## config.mk

```make
export PLATFORM = asap7
export DESIGN_NAME = apb_cmd_master
export DESIGN_NICKNAME = d
export VERILOG_FILES = /design/src/rtl/apb_cmd_pkg.sv /design/src/rtl/apb_cmd_rsp_fifo.sv /design/src/rtl/apb_cmd_master.sv
export SDC_FILE = /design/constraint.sdc
export NUM_CORES = 1
export LEC_CHECK = 0
export ABC_AREA = 1
export BUFFER_PORTS_ARGS = -buffer_cell BUFx4_ASAP7_75t_R
export CORE_UTILIZATION = 50
export CORNER = WC
export DETAILED_ROUTE_END_ITERATION = 12
export PLACE_DENSITY_LB_ADDON = 0.25
export SKIP_CTS_REPAIR_TIMING = 1
export SYNTH_ARGS = -nofsm -noshare
export SYNTH_HDL_FRONTEND = slang
export SYNTH_SLANG_ARGS = --single-unit
```

## constraint.sdc

```tcl
# times in ps, capacitances in fF
create_clock -name pclk -period 570 [get_ports pclk]
set_clock_uncertainty 5 [all_clocks]
set_input_delay 85.5 -clock pclk [delete_from_list [all_inputs] [get_ports pclk]]
set_output_delay 85.5 -clock pclk [all_outputs]
set_load 5 [all_outputs]
```

## src/rtl/apb_cmd_pkg.sv

```systemverilog
`default_nettype none
// +--------------------------------------------------------------------+
// | apb_cmd_pkg : shared types for the multi-channel APB requester      |
// | Rev 1.0                                                            |
// +--------------------------------------------------------------------+
package apb_cmd_pkg;

  // Widest read data a response entry can carry; the top zero-extends prdata into it.
  localparam int RSP_DW = 64;

  typedef enum logic [1:0] {
    IDLE   = 2'd0,
    SETUP  = 2'd1,
    ACCESS = 2'd2
  } state_e;

  typedef struct packed {
    logic [7:0]        ch;
    logic [RSP_DW-1:0] rdata;
    logic              err;
    logic              tout;
  } rsp_t;

  function automatic int ch_width(input int n);
    return (n > 1) ? $clog2(n) : 1;
  endfunction

endpackage
`default_nettype wire

```

## src/rtl/apb_cmd_rsp_fifo.sv

```systemverilog
`default_nettype none
// +--------------------------------------------------------------------+
// | apb_cmd_rsp_fifo : show-ahead synchronous FIFO for APB completions  |
// | Rev 1.0                                                            |
// +--------------------------------------------------------------------+
module apb_cmd_rsp_fifo #(
  parameter int  DEPTH = 4,
  parameter type T     = logic
) (
  input  logic                     pclk,
  input  logic                     preset,
  input  logic                     push,
  input  T                         push_data,
  input  logic                     pop,
  output T                         pop_data,
  output logic                     full,
  output logic                     empty,
  output logic [$clog2(DEPTH):0]   count
);

  localparam int             c_PW    = $clog2(DEPTH);
  localparam logic [c_PW:0]  c_DEPTH = (c_PW+1)'(DEPTH);

  T                r_mem [DEPTH];
  logic [c_PW-1:0] r_wptr;
  logic [c_PW-1:0] r_rptr;
  logic [c_PW:0]   r_count;
  logic            w_push;
  logic            w_pop;

  // Empty pops are ignored; a push at full is only taken when a pop frees the slot.
  assign w_pop  = pop && (r_count != '0);
  assign w_push = push && ((r_count != c_DEPTH) || w_pop);

  always_ff @(posedge pclk) begin
    if (preset) begin
      r_wptr  <= '0;
      r_rptr  <= '0;
      r_count <= '0;
    end else begin
      if (w_push) r_wptr <= r_wptr + 1'b1;
      if (w_pop)  r_rptr <= r_rptr + 1'b1;
      case ({w_push, w_pop})
        2'b10:   r_count <= r_count + 1'b1;
        2'b01:   r_count <= r_count - 1'b1;
        default: r_count <= r_count;
      endcase
    end
  end

  always_ff @(posedge pclk) begin
    if (w_push) r_mem[r_wptr] <= push_data;
  end

  assign pop_data = r_mem[r_rptr];
  assign full     = (r_count == c_DEPTH);
  assign empty    = (r_count == '0);
  assign count    = r_count;

endmodule
`default_nettype wire

```

## src/rtl/apb_cmd_master.sv

```systemverilog
`default_nettype none
// +--------------------------------------------------------------------+
// | apb_cmd_master : round-robin multi-channel APB requester with       |
// | wait-state/timeout handling and a tagged response FIFO. Rev 1.0    |
// +--------------------------------------------------------------------+
module apb_cmd_master
  import apb_cmd_pkg::*;
#(
  parameter int NCH       = 4,
  parameter int AW        = 8,
  parameter int DW        = 32,
  parameter int RSP_DEPTH = 4,
  parameter int TIMEOUT   = 16
) (
  input  logic                       pclk,
  input  logic                       preset,
  input  logic [NCH-1:0]             cmd_valid,
  output logic [NCH-1:0]             cmd_ready,
  input  logic [NCH-1:0]             cmd_write,
  input  logic [NCH*AW-1:0]          cmd_addr,
  input  logic [NCH*DW-1:0]          cmd_wdata,
  output logic                       rsp_valid,
  input  logic                       rsp_ready,
  output logic [ch_width(NCH)-1:0]   rsp_ch,
  output logic [DW-1:0]              rsp_rdata,
  output logic                       rsp_err,
  output logic                       rsp_tout,
  output logic                       psel,
  output logic                       penable,
  output logic                       pwrite,
  output logic [AW-1:0]              paddr,
  output logic [DW-1:0]              pwdata,
  input  logic [DW-1:0]              prdata,
  input  logic                       pready,
  input  logic                       pslverr,
  output logic                       busy
);

  localparam int                        c_CHW   = ch_width(NCH);
  localparam int                        c_CNTW  = (TIMEOUT > 1) ? $clog2(TIMEOUT) : 1;
  localparam logic [c_CNTW-1:0]         c_TMAX  = (TIMEOUT > 0) ? c_CNTW'(TIMEOUT - 1) : '0;
  localparam int                        c_QW    = $clog2(RSP_DEPTH) + 1;
  localparam logic [c_QW-1:0]           c_QDEP  = c_QW'(RSP_DEPTH);
  localparam logic [c_CHW:0]            c_NCH   = (c_CHW+1)'(NCH);

  state_e             r_state;
  logic [c_CHW-1:0]   r_rr_ptr;
  logic [c_CHW-1:0]   r_gnt;
  logic [c_CNTW-1:0]  r_cnt;

  logic [2*NCH-1:0]   w_rot;
  logic [c_CHW-1:0]   w_off;
  logic [c_CHW:0]     w_sum;
  logic [c_CHW:0]     w_wrap;
  logic [c_CHW-1:0]   w_gnt;
  logic [c_CHW-1:0]   w_rr_next;
  logic               w_issue;
  logic               w_space;
  logic               w_write;
  logic [AW-1:0]      w_addr;
  logic [DW-1:0]      w_wdata;
  logic               w_tout;
  logic               w_push;
  rsp_t               w_push_data;
  rsp_t               w_head;
  logic               w_full;
  logic               w_empty;
  logic [c_QW-1:0]    w_count;

  // Rotate the requests so rr_ptr sits at bit 0; the lowest set bit is the grant offset.
  always_comb begin
    w_rot = {cmd_valid, cmd_valid} >> r_rr_ptr;
    w_off = '0;
    for (int i = NCH - 1; i >= 0; i--) begin
      if (w_rot[i]) w_off = c_CHW'(i);
    end
    w_sum  = {1'b0, r_rr_ptr} + {1'b0, w_off};
    w_wrap = w_sum - c_NCH;
    w_gnt  = (w_sum >= c_NCH) ? w_wrap[c_CHW-1:0] : w_sum[c_CHW-1:0];
  end

  assign w_rr_next = (w_gnt == c_CHW'(NCH - 1)) ? '0 : w_gnt + 1'b1;
  assign w_space   = (w_count < c_QDEP);
  assign w_issue   = (r_state == IDLE) && (cmd_valid != '0) && w_space;

  always_comb begin
    cmd_ready = '0;
    w_write   = 1'b0;
    w_addr    = '0;
    w_wdata   = '0;
    for (int c = 0; c < NCH; c++) begin
      if (w_gnt == c_CHW'(c)) begin
        cmd_ready[c] = w_issue;
        w_write      = cmd_write[c];
        w_addr       = cmd_addr[c*AW +: AW];
        w_wdata      = cmd_wdata[c*DW +: DW];
      end
    end
  end

  // A ready slave on the last allowed cycle still completes normally.
  assign w_tout = (TIMEOUT > 0) && !pready && (r_cnt == c_TMAX);
  assign w_push = (r_state == ACCESS) && (pready || w_tout);

  always_comb begin
    w_push_data                 = '0;
    w_push_data.ch              = 8'(r_gnt);
    w_push_data.rdata[DW-1:0]   = (pready && !pwrite) ? prdata : '0;
    w_push_data.err             = pready ? pslverr : 1'b1;
    w_push_data.tout            = !pready;
  end

  always_ff @(posedge pclk) begin
    if (preset) begin
      r_state  <= IDLE;
      r_rr_ptr <= '0;
      r_gnt    <= '0;
      r_cnt    <= '0;
      psel     <= 1'b0;
      penable  <= 1'b0;
      pwrite   <= 1'b0;
      paddr    <= '0;
      pwdata   <= '0;
      busy     <= 1'b0;
    end else begin
      case (r_state)
        IDLE: begin
          if (w_issue) begin
            r_state  <= SETUP;
            r_gnt    <= w_gnt;
            r_rr_ptr <= w_rr_next;
            psel     <= 1'b1;
            pwrite   <= w_write;
            paddr    <= w_addr;
            pwdata   <= w_wdata;
            busy     <= 1'b1;
          end
        end
        SETUP: begin
          r_state <= ACCESS;
          penable <= 1'b1;
        end
        ACCESS: begin
          if (pready || w_tout) begin
            r_state <= IDLE;
            psel    <= 1'b0;
            penable <= 1'b0;
            busy    <= 1'b0;
            r_cnt   <= '0;
          end else begin
            r_cnt <= r_cnt + 1'b1;
          end
        end
        default: r_state <= IDLE;
      endcase
    end
  end

  apb_cmd_rsp_fifo #(
    .DEPTH (RSP_DEPTH),
    .T     (rsp_t)
  ) u_rsp_fifo (
    .pclk      (pclk),
    .preset    (preset),
    .push      (w_push && !w_full),
    .push_data (w_push_data),
    .pop       (rsp_ready),
    .pop_data  (w_head),
    .full      (w_full),
    .empty     (w_empty),
    .count     (w_count)
  );

  assign rsp_valid = !w_empty;
  assign rsp_ch    = w_head.ch[c_CHW-1:0];
  assign rsp_rdata = w_head.rdata[DW-1:0];
  assign rsp_err   = w_head.err;
  assign rsp_tout  = w_head.tout;

endmodule
`default_nettype wire
```

* Word level (Yosys, flattened, before mapping)
Memory sizes are Yosys's and may differ from the RTL's. A register that Yosys moved wholly into a read port is not among the register bits.
Cells that the tools add are included.
** Word-level totals
- Word-level logic and storage cells :: 99
- Output and inout port bits :: 85
- Register bits :: 60
- Bits in writable memories :: 144
- Memories kept :: 1
- Bits of input ports :: 205
** Memories
- u_rsp_fifo.r_mem :: depth 4, width 36, rd ports 1, clocked after Yosys merged registers in 1, wr ports 1, line apb_cmd_rsp_fifo.sv:24 : T r_mem [DEPTH];
** Operators by class
- Add/sub/neg operators :: 8
- Equal/unequal tests :: 12
- Multiplexer cells :: 37
- Order comparisons :: 2
- Reductions and logical operators :: 26
- Shifts and indexed selects :: 1
** Operators with widths (count)
- 32-bit two-way mux :: 5
- 8-bit two-way mux :: 4
- 2-bit two-way mux :: 10
- 1-bit two-way mux :: 13
- 2-bit equality test (second input constant) :: 4
- 1-bit logical AND :: 8
- 8-bit by 2-bit right shift with 4-bit output :: 1
- 2-bit by 1-bit adder with 2-bit output (second input constant) :: 3
- 2-bit by 1-bit equality test with 1-bit output (second input constant) :: 3
- 2-bit one-hot mux with 3 select lines :: 1
- 3-bit one-hot mux with 2 select lines :: 1
- 2-bit AND reduction :: 3
- 2-bit nonzero test :: 3
- 4-bit by 1-bit adder with 4-bit output (second input constant) :: 1
- 4-bit equality test (second input constant) :: 1
- 1-bit logical NOT :: 4
- 2-bit logical NOT :: 2
- 4-bit two-way mux :: 1
- 1-bit one-hot mux with 2 select lines :: 2
- 4-bit nonzero test :: 1
- 2-bit by 2-bit adder with 3-bit output :: 1
- 3-bit by 1-bit adder with 3-bit output (second input constant) :: 1
- 3-bit equality test (second input constant) :: 1
- 3-bit greater-or-equal comparator (second input constant) :: 1
- other kinds (10) :: 11

* Longest topological paths before layout
Gate-level depths: netlist of run 1.
- Depth in word-level cells :: 13
- Gate-level depth with buffers :: 15
- Depth with buffers taken out :: 12

* Modules after synthesis
A second synthesis of run 1 with hierarchy kept.
** Second synthesis, totals
- Cells, all modules :: 2053
- Area, all modules :: 257.395 um^2
** By module, submodules not included
- apb_cmd_rsp_fifo :: area each 190.240 um^2, cells each 1430, times used 1, seq. area each 88.938 um^2
- apb_cmd_master :: area each 67.155 um^2, cells each 623, times used 1, seq. area each 15.455 um^2

* Least setup slack after synthesis of run 1
No wires, ideal clock.
- Path kind :: register -> output
- Start point :: register r_rr_ptr[0]
- End point :: output port cmd_ready[2]
- Data required time :: 479.5 ps
- Path buffers :: 1
- Arrival time :: 506.3 ps
- Slack :: -26.8 ps
- Cell stages (with the launch flop) :: 12
- Cells stage by stage :: DFFHQNx1 > INVx2 > NAND2x1 > AOI21x1 > NOR2x2 > NAND2x2 > INVx2 > AOI21x1 > OAI21x1 > AOI21x1 > BUFx2 > AND2x2
** On the way
- Word-level cells in the longest chain between the ends :: 10
- Elaborated cells on any way between the ends :: 11
- Classes of those cells :: add/sub (2); order compare (1); eq/ne (1); shift (1); mux (6)
** Ends and longest elaborated chain
- start, declared :: line apb_cmd_master.sv:47 : logic [c_CHW-1:0] r_rr_ptr;
- start signal, assigned :: line apb_cmd_master.sv:131 : r_rr_ptr <= w_rr_next;
- 8-bit by 2-bit right shift with 4-bit output :: line apb_cmd_master.sv:72 : w_rot = {cmd_valid, cmd_valid} >> r_rr_ptr;
- 2-bit two-way mux (4 in series) :: line apb_cmd_master.sv:75 : if (w_rot[i]) w_off = c_CHW'(i);
- 2-bit by 2-bit adder with 3-bit output (*) :: line apb_cmd_master.sv:77 : w_sum = {1'b0, r_rr_ptr} + {1'b0, w_off};
- 3-bit greater-or-equal comparator or 2-bit by 1-bit subtractor with 2-bit output (tied branches) :: line apb_cmd_master.sv:79, apb_cmd_master.sv:78
- 2-bit two-way mux (*) :: line apb_cmd_master.sv:79 : w_gnt = (w_sum >= c_NCH) ? w_wrap[c_CHW-1:0] : w_sum[c_CHW-1:0];
- 2-bit equality test (*) :: line apb_cmd_master.sv:92 : if (w_gnt == c_CHW'(c)) begin
- 1-bit two-way mux (*) :: line apb_cmd_master.sv:92
- end, declared :: line apb_cmd_master.sv:18 : output logic [NCH-1:0] cmd_ready,
Mark *: on every way between the ends. The rest lies on a longest branch, timed or not.

* Worst setup path in the final report of run 1
- Start point :: register r_rr_ptr[0]
- End point :: output port cmd_ready[1]
** On the way
- Word-level cells in the longest chain between the ends :: 10
- Elaborated cells on any way between the ends :: 11
- Classes of those cells :: add/sub (2); order compare (1); eq/ne (1); shift (1); mux (6)
** Ends and longest elaborated chain (line)
- 8-bit by 2-bit right shift with 4-bit output :: apb_cmd_master.sv:72
- 2-bit two-way mux (4 in series) :: apb_cmd_master.sv:75
- 2-bit by 2-bit adder with 3-bit output (*) :: apb_cmd_master.sv:77
- 3-bit greater-or-equal comparator or 2-bit by 1-bit subtractor with 2-bit output (tied branches) :: apb_cmd_master.sv:79, apb_cmd_master.sv:78
- 2-bit two-way mux (*) :: apb_cmd_master.sv:79
- 2-bit by 1-bit equality test with 1-bit output (*) :: apb_cmd_master.sv:92
- 1-bit two-way mux (*) :: apb_cmd_master.sv:92
Marks and branches as above.

==> flow_summary_export.csv, run 1 <==
group,metric,value,unit
route,routed_wl,4380,um
die,start_util,0.510,
grt,grt_pass1_wl,6370,um
run_status,status,"finished, violations left",
final_layout,diodes,0,
sta,min_period,695,ps
die,fp.coreArea,321,sq um
die,dieArea,404,sq um
critical_path,cp_common_cell,"NOR2x1",
yosys,ys_warn_count,1,
route,wl_per_cell,2.16,um
sta,setup_viol,62,
pwr,powerDensity,8440,nW/um^2
sta,fin_setup_tns,-1740,ps
sta,final_hold_viol_count,0,
route,wl_m4,640,um
yosys,synth_top_area_frac,0.367,
final_layout,syn_to_final_growth,34.3,%
die,dieHeight,20.1,um
critical_path,critical_path_buf_inv_count,5,
cts,cts_buffers,27,
placed_design,finalWeightedCongestion,0.589,
critical_path,critical_path.top_delay_family,"buffers and inverters",
die,fp-row-count,66,
pwr,finalPower,1.86,mW
route,vias_per_cell,6.92,
final_layout,layout-drive-gt1-share,0.345,
sta,rsz0062_at_grt,"true",
cts,clock-sinks,206,
grt,overflow,0,
run_status,violations,"negative setup slack",
yosys,synth_top_cell_by_area,"DFFHQNx1",
critical_path,crit_arrival,605,ps
route,via_count,14000,
cts,clk_latency,143,ps
critical_path,cp.required,480,ps
sta,relSlewSlack,0.237,
route,m3_length,2110,um
sta,max_freq,1.44,GHz
placed_design,place_hpwl,2890,um
yosys,ys_ff_latch,206,
min_path,hold_class,"input port to flop",
route,drtPass1Iterations,4,
final_layout,n_fill_cell,1667,
placed_design,io_buffers,289,
yosys,seq_area_frac_synth,0.367,
run,cap_violations,0,
critical_path,critPathSlowestCell,"DFFHQNx1",
sta,post-route-period-util,1.22,
yosys,synth.cell_area,164,sq um
cts,clk_pin_slew,24,ps
sta,fin_ws,-125,ps
sta,maxSlewViolCount,0,
cts,htree_levels,1,
route,drc,0,
critical_path,r2r_setup_slack,-36,ps
pwr,power_leakage,3070,nW
die,io_pins,290,
grt,grt_max_degree,103,
route,drt_iter0_drc,286,
pwr,ir_drop,0.00421,V
grt,track_usage,0.120,
grt,grt_pass1_vias,12600,
yosys,synth_area_leaders,"DFFHQNx1 (37%), AO21x1 (18%), AND3x1 (9.4%)",
route,m2_length,1460,um
yosys,netlist_instances,1447,
final_layout,final_nets,2082,
critical_path,path_cells,"BUFx6f > BUFx3 > NOR2x1 > OAI21x1 > NAND2x1 > NOR2x2 > INVx2 > AOI21x1 > NOR2x1 > BUFx2 > NOR2x1 > BUFx6f",
yosys,synth_area_per_cell,0.113,sq um
cts,cts_buffer_depth,3,
route,ant_nets,0,
critical_path,critPathKind,"flop to output port",
critical_path,cp_max_fo,6,
cts,cts_root_buf,"BUFx4",
cts,cts_tree,"done",
yosys,synthesis.nets,1652,
sta,worst_pin_slew,244,ps
yosys,synth_cell_types,30,
critical_path,crit_path_start_kind,"flop",
critical_path,max_stage_delay,81,ps
die,die_w,20.1,um
critical_path,worst_setup_path_end_kind,"output port",
-- synthesized netlist by cell type --
| library cell | instances |
|---|---|
| AND2x2 | 52 |
| AND3x1 | 176 |
| AND4x1 | 2 |
| AO21x1 | 335 |
| AO31x2 | 1 |
| AO32x1 | 1 |
| AOI21x1 | 96 |
| AOI22x1 | 3 |
| BUFx10 | 1 |
| BUFx12 | 1 |
| BUFx2 | 99 |
| BUFx3 | 5 |
| BUFx5 | 3 |
| BUFx6f | 3 |
| DFFHQNx1 | 206 |
| INVx1 | 243 |
| INVx2 | 7 |
| NAND2x1 | 53 |
| NAND2x2 | 2 |
| NAND3x1 | 1 |
| NOR2x1 | 42 |
| NOR2x2 | 2 |
| NOR3x1 | 3 |
| NOR3x2 | 1 |
| OA211x2 | 3 |
| OA21x2 | 10 |
| OAI21x1 | 92 |
| OR2x2 | 2 |
| OR3x1 | 1 |
| XOR2x2 | 1 |
-- layer usage --
layer  GRT usage  up-vias
M7             0        -
M1             -     5589
M2         0.253     7225
M5        0.0343        2
M3         0.234     1030
M4        0.0644      181
M6       0.00109        0
-- registers in the layout, summed over array words and instances (netlist names), named ones only --
| name | count |
|---|---|
| paddr | 8 |
| penable | 1 |
| u_rsp_fifo.r_rptr | 2 |
| pwdata | 32 |
| r_gnt | 2 |
| u_rsp_fifo.count | 3 |
| u_rsp_fifo.r_wptr | 2 |
| busy | 1 |
| r_state | 2 |
| r_rr_ptr | 2 |
| r_cnt | 4 |
| pwrite | 1 |
| u_rsp_fifo.r_mem | 144 |
-- per-stage QoR --
step                instance area (sq um)  instances  setup slack, ps  utilization  hold slack, ps
floorplan                             164       1447             7.91            -            89.4
global placement                      195       1825           -0.266        0.606            92.4
detailed placement                    195       1825            -6.73        0.606            92.9
CTS                                   202       1871             -163        0.627           -24.8
global route                          220       2026             -156        0.684          0.0614
finish                                220       2026             -125        0.684            4.19
-- final timing paths --
| kind | startpoint | to | cells past startpoint |
|---|---|---|---|
| min reg2reg | penable | penable | 2 |
| min | cmd_wdata[113] | pwdata[17] | 5 |
| max reg2reg | r_rr_ptr[0] | pwdata[28] | 16 |
| max | r_rr_ptr[0] | cmd_ready[1] | 12 |
-- cell families (layout without fill, tap and decap cells) --
kind of cell           after synthesis  count (layout)  synth area share
buffers and inverters              362             809             0.122
AND/OR/NAND/NOR                    337             337             0.185
AO/OA/AOI/OAI                      541             541             0.326
flip-flops                         206             206             0.367
XOR/XNOR                             1               1          0.000979
-- where the power goes --
| part | leakage (nW) | switching, mW | total [mW] | internal (mW) |
|---|---|---|---|---|
| sequential | 555 | 0.0334 | 0.478 | 0.444 |
| clock | 122 | 0.123 | 0.291 | 0.168 |
| combinational | 2390 | 0.587 | 1.09 | 0.497 |
| total | 3070 | 0.744 | 1.86 | 1.11 |
-- layout by cell type, fill, tap and decap left out, types with 2 or more instances in the layout --
cell	instances
AND4x1	2
INVx2	10
NOR2x2	4
OAI21x1	92
BUFx3	20
AND3x1	176
AOI22x1	3
BUFx6f	63
DFFHQNx1	204
NAND2x1	52
OR2x2	2
NOR3x1	3
NOR2x1	40
NAND2x2	3
INVx1	236
INVx3	3
OA21x2	10
BUFx8	24
BUFx12f	19
AOI21x1	96
BUFx4	252
OA211x2	3
AND2x2	49
BUFx5	2
AO21x1	335
BUFx2	162
AND2x4	3
BUFx4f	9
BUFx10	5
-- area by class of cell --
type / instances / area (sq um) / area share
multi-input combinational: 879 / 84.3 / 0.383
timing repair buffer: 513 / 53.7 / 0.244
clock inverter: 2 / 0.146 / 0.000663
tap: 132 / 3.85 / 0.0175
inverter: 250 / 11.3 / 0.0513
sequential: 206 / 60.1 / 0.273
clock buffer: 44 / 6.58 / 0.0299
-- worst register-to-register path, stage delays in order, from the launching register on --
cell	delay (ps)
DFFHQNx1	81
BUFx6f	41
BUFx3	39
NOR2x1	22
OAI21x1	17
NAND2x1	40
NOR2x2	35
INVx2	22
AOI21x1	28
NOR2x1	41
NAND2x1	27
BUFx2	36
BUFx3	37
BUFx12f	40
OAI21x1	26
AOI21x1	21
AOI21x1	19
Note: power is estimated with default switching activity, not from simulation.
==> inputs of run 2 (changes only) <==
Settings changed: SKIP_CTS_REPAIR_TIMING 1 to unset.
==> flow_summary_export.csv, run 2 (synthesis gave the netlist of run 1 again) <==
group,metric,value,unit
run,cap_violations,0,
min_path,hold_class,"input port to flop",
sta,fin_setup_tns,-2017,ps
final_layout,syn_to_final_growth,36.4,%
route,drc,0,
cts,clk_latency,144,ps
pwr,ir_drop,0.00386,V
pwr,powerDensity,8640,nW/um^2
final_layout,final_common_cell,"AO21x1",
cts,htree_levels,1,
route,vias_per_cell,7.04,
final_layout,top_regs,"u_rsp_fifo.r_mem (144), pwdata (32), paddr (8)",
grt,grt_pass1_wl,6960,um
sta,setup_viol,80,
sta,post-route-period-util,1.19,
die,die_w,20.1,um
critical_path,critPathKind,"flop to output port",
final_layout,fin_cells,2029,
final_layout,final_area,223,sq um
die,io_pins,290,
sta,whs,4.09,ps
pwr,power_leakage,3170,nW
route,m3_length,2270,um
grt,track_usage,0.132,
die,dieHeight,20.1,um
cts,cts_buffer_depth,3,
sta,rsz0062_at_grt,"true",
placed_design,place_area,195,sq um
die,start_util,0.510,
final_layout,diodes,0,
die,fp-row-count,66,
sta,relSlewSlack,0.311,
final_layout,layout-drive-gt1-share,0.349,
grt,grt_max_degree,103,
sta,final_hold_viol_count,0,
sta,maxSlewViolCount,0,
route,m2_length,1520,um
run_status,violations,"negative setup slack",
final_layout,regArea,60.1,sq um
critical_path,cp_common_cell,"NOR2x1",
route,wl_m4,637,um
critical_path,worst_setup_path_end_kind,"output port",
route,via_count,14300,
route,routed_wl,4630,um
final_layout,largest_reg_flops,144,
critical_path,cp_max_fo,5,
route,drtPass1Iterations,4,
sta,min_period,678,ps
final_layout,largest_register,"u_rsp_fifo.r_mem",
sta,fin_ws,-108,ps
die,fp.coreArea,321,sq um
placed_design,pre_cts_ws,-6.73,ps
critical_path,cp.required,480,ps
sta,worst_pin_slew,220,ps
critical_path,path_cells,"BUFx6f > INVx8 > NAND2x2 > AOI21x1 > NOR2x1 > NAND2x2 > INVx2 > AOI21x1 > NOR2x1 > NAND2x1 > NOR2x1 > BUFx6f",
final_layout,final_nets,2085,
placed_design,place_hpwl,2890,um
critical_path,crit_arrival,587,ps
final_layout,n_fill_cell,1627,
route,wl_per_cell,2.28,um
critical_path,max_stage_delay,88,ps
critical_path,crit_path_start_kind,"flop",
cts,clk_pin_slew,24,ps
sta,max_freq,1.48,GHz
final_layout,multi_input_area,84.6,sq um
placed_design,io_buffers,289,
placed_design,dpl.cell_count,1825,
grt,overflow,0,
cts,cts_buffers,27,
critical_path,critPathSlowestCell,"DFFHQNx1",
cts,cts_tree,"done",
run_status,status,"finished, violations left",
route,ant_nets,0,
die,dieArea,404,sq um
cts,clock-sinks,206,
placed_design,finalWeightedCongestion,0.589,
grt,grt_pass1_vias,13500,
cts,cts_root_buf,"BUFx4",
route,drt_iter0_drc,280,
final_layout,final_cell_mix,"AO21x1 (335), BUFx4 (252), INVx1 (236)",
run 2: critical path, delay by kind of cell, from the launching register on:
family / cells / cell delay (ps)
AND/OR/NAND/NOR: 6 / 178
buffers and inverters: 4 / 118
AO/OA/AOI/OAI: 2 / 54
flip-flops: 1 / 88
run 2: report_power, final:
part / switching (mW) / leakage [nW] / total, mW / internal (mW)
combinational: 0.611 / 2490 / 1.16 / 0.544
clock: 0.124 / 122 / 0.292 / 0.168
sequential: 0.0341 / 555 / 0.479 / 0.444
run 2: per-stage QoR:
| step | power [mW] | utilization |
|---|---|---|
| floorplan | 1.22 | - |
| global placement | 1.44 | 0.606 |
| detailed placement | 1.44 | 0.606 |
| CTS | 1.86 | 0.677 |
| global route | 1.99 | 0.695 |
| finish | 1.93 | 0.695 |
run 2: per-layer routing:
layer | part of all wire | track usage
M6 | 0 | 0
M3 | 0.49 | 0.269
M7 | 0 | 0
M2 | 0.33 | 0.277
M5 | 0.045 | 0.0372
M4 | 0.14 | 0.0609
run 2: area by class of cell:
| cell class | instances | share of cell area |
|---|---|---|
| clock inverters | 2 | 0.000653 |
| inverters | 250 | 0.0511 |
| well taps | 132 | 0.0172 |
| flip-flops and latches | 206 | 0.269 |
| multi-input cells | 879 | 0.379 |
| repair buffers | 516 | 0.254 |
| clock buffers | 44 | 0.0294 |
run 2: repair_timing:
item,in CTS,in global routing
endpoints found under the setup margin,72,82
setup buffers,24,5
resized for setup,197,47
pin swaps,40,31
endpoints found under the hold margin,88,74
cloned,20,7
hold buffers,60,48
run 2: worst paths after layout:
check	endpoint	cells past startpoint	slack, ps	from
setup / recovery	cmd_ready[3]	12	-108	r_rr_ptr[0]
hold / removal	pwdata[17]	5	4	cmd_wdata[113]
setup reg to reg	pwdata[6]	16	-23	r_rr_ptr[0]
hold reg to reg	penable	2	94	penable
==> inputs of run 3 (changes only) <==
Settings changed: CORE_UTILIZATION 50 to 31, GPL_TIMING_DRIVEN set to 0.
==> flow_summary_export.csv, run 3 (synthesis gave the netlist of run 1 again) <==
group,metric,value,unit
critical_path,crit_arrival,601,ps
critical_path,critPathKind,"flop to output port",
run_status,status,"finished, violations left",
critical_path,worst_setup_path_end_kind,"output port",
placed_design,pre_cts_ws,-87.1,ps
die,dieHeight,25.0,um
route,vias_per_cell,6.79,
sta,relSlewSlack,0.535,
min_path,hold_depth,3,
route,m2_length,1750,um
die,fp.coreArea,521,sq um
die,die_w,25.0,um
sta,maxSlewViolCount,0,
sta,min_period,691,ps
grt,overflow,0,
pwr,power_leakage,2810,nW
min_path,hold_class,"input port to flop",
sta,fin_ws,-121,ps
final_layout,multi_input_area,84.7,sq um
sta,post-route-period-util,1.21,
placed_design,finalWeightedCongestion,0.557,
critical_path,rr_endpoint,"pwdata[26]",
final_layout,fin_cells,1957,
final_layout,layout-drive-gt1-share,0.307,
critical_path,timing.rr.start,"r_rr_ptr[0]",
sta,rsz0062_at_grt,"true",
final_layout,utilization,0.403,
sta,setup_viol,44,
final_layout,diodes,0,
final_layout,final_common_cell,"AO21x1",
final_layout,syn_to_final_growth,28.0,%
die,io_pins,290,
placed_design,io_buffers,289,
critical_path,cp_max_fo,5,
final_layout,regArea,60.1,sq um
critical_path,cp.required,480,ps
route,m3_length,2160,um
pwr,ir_drop,0.00330,V
placed_design,place_hpwl,3670,um
cts,cts_root_buf,"BUFx8",
die,dieArea,624,sq um
cts,cts_tree,"done",
route,via_count,13300,
critical_path,r2r_setup_slack,-38,ps
run_status,violations,"negative setup slack",
route,drt_iter0_drc,175,
route,drc,0,
die,start_util,0.315,
cts,cts_buffer_depth,3,
grt,track_usage,0.0901,
critical_path,reg2reg_depth,15,
route,drtPass1Iterations,4,
final_layout,largest_register,"u_rsp_fifo.r_mem",
min_path,min_to,"pwdata[3]",
run,cap_violations,0,
final_layout,largest_reg_flops,144,
cts,clk_pin_slew,22,ps
final_layout,top_regs,"u_rsp_fifo.r_mem (144), pwdata (32), paddr (8)",
placed_design,dpl.cell_count,1904,
route,wl_m4,649,um
min_path,holdCritStartpoint,"cmd_wdata[67]",
final_layout,final_nets,1986,
cts,htree_levels,1,
cts,clock-sinks,206,
critical_path,crit_path_start_kind,"flop",
grt,grt_pass1_wl,7010,um
route,wl_per_cell,2.43,um
cts,clk_latency,119,ps
pwr,powerDensity,8720,nW/um^2
sta,final_hold_viol_count,0,
grt,grt_pass1_vias,12600,
route,routed_wl,4770,um
route,ant_nets,0,
grt,grt_max_degree,21,
final_layout,n_fill_cell,2658,
cts,cts_buffers,15,
final_layout,final_cell_mix,"AO21x1 (335), BUFx4 (286), INVx1 (240)",
sta,worst_pin_slew,149,ps
sta,max_freq,1.45,GHz
die,fp-row-count,84,
==> run 3: changes by cell type in the layout (fill, tap and decap cells not counted), moves of 5 or more <==
cell	change
BUFx8	-21
BUFx6f	-49
BUFx4	+34
BUFx16f	+12
BUFx3	-5
BUFx12f	-27
BUFx2	-56
==> run 3: metal layers <==
metal	GRT usage	vias up	share of wire
M1	-	5388	-
M2	0.190	6970	0.37
M3	0.174	749	0.45
M4	0.0570	182	0.14
M5	0.0210	4	0.043
M6	0	0	0
M7	0	-	0
==> run 3: cell type report <==
type,instances,share of cell area
buffer,112,0.0508
clock buffer,23,0.0264
clock inverter,2,0.00118
inverter,250,0.0536
multi-input combinational,879,0.404
sequential,206,0.287
tap,168,0.0234
timing repair buffer,317,0.154
==> run 3: worst max-delay path by stage <==
stage	start	end	slack, ps	cells after the start
floorplan	r_rr_ptr[0]	cmd_ready[2]	8	11
global placement	r_rr_ptr[0]	cmd_ready[2]	-84	12
detailed placement	r_rr_ptr[0]	cmd_ready[2]	-87	12
CTS	r_rr_ptr[0]	cmd_ready[2]	-124	12
global route	r_rr_ptr[0]	cmd_ready[2]	-146	12
finish	r_rr_ptr[0]	cmd_ready[0]	-121	11
==> run 3: critical path: stages, from the launching register on <==
cell and delay, ps:
DFFHQNx1 107, BUFx6f 49, NAND2x1 31, AOI21x1 24
NOR2x1 38, OAI21x1 36, AOI21x1 31, NOR2x2 27
BUFx6f 34, AOI21x1 24, AND2x2 40, BUFx4f 36
==> run 3: repair_timing <==
item                                    4_1_cts  5_1_grt
gates cloned                                  2        0
pin swaps                                    13        1
setup buffers                                12        9
resized for setup                            50       49
endpoints found under the setup margin       81      137
hold buffers                                  0        5
hold endpoints to repair                      0        5
==> run 3: report_power, final <==
group | internal [mW] | switching [mW] | total, mW
logic | 0.477 | 0.587 | 1.07
registers | 0.445 | 0.0329 | 0.478
clock network | 0.157 | 0.127 | 0.284
==> run 3: per-stage QoR <==
| stage | hold WS, ps | cell area (sq um) | total power, mW | TNS [ps] |
|---|---|---|---|---|
| floorplan | 89.4 | 164 | 1.22 | 0 |
| global placement | 92.8 | 198 | 1.46 | -1574 |
| detailed placement | 92.6 | 198 | 1.46 | -1864 |
| CTS | 1.01 | 207 | 1.78 | -2103 |
| global route | 0.0842 | 210 | 1.89 | -2465 |
| finish | 6.70 | 210 | 1.83 | -1514 |
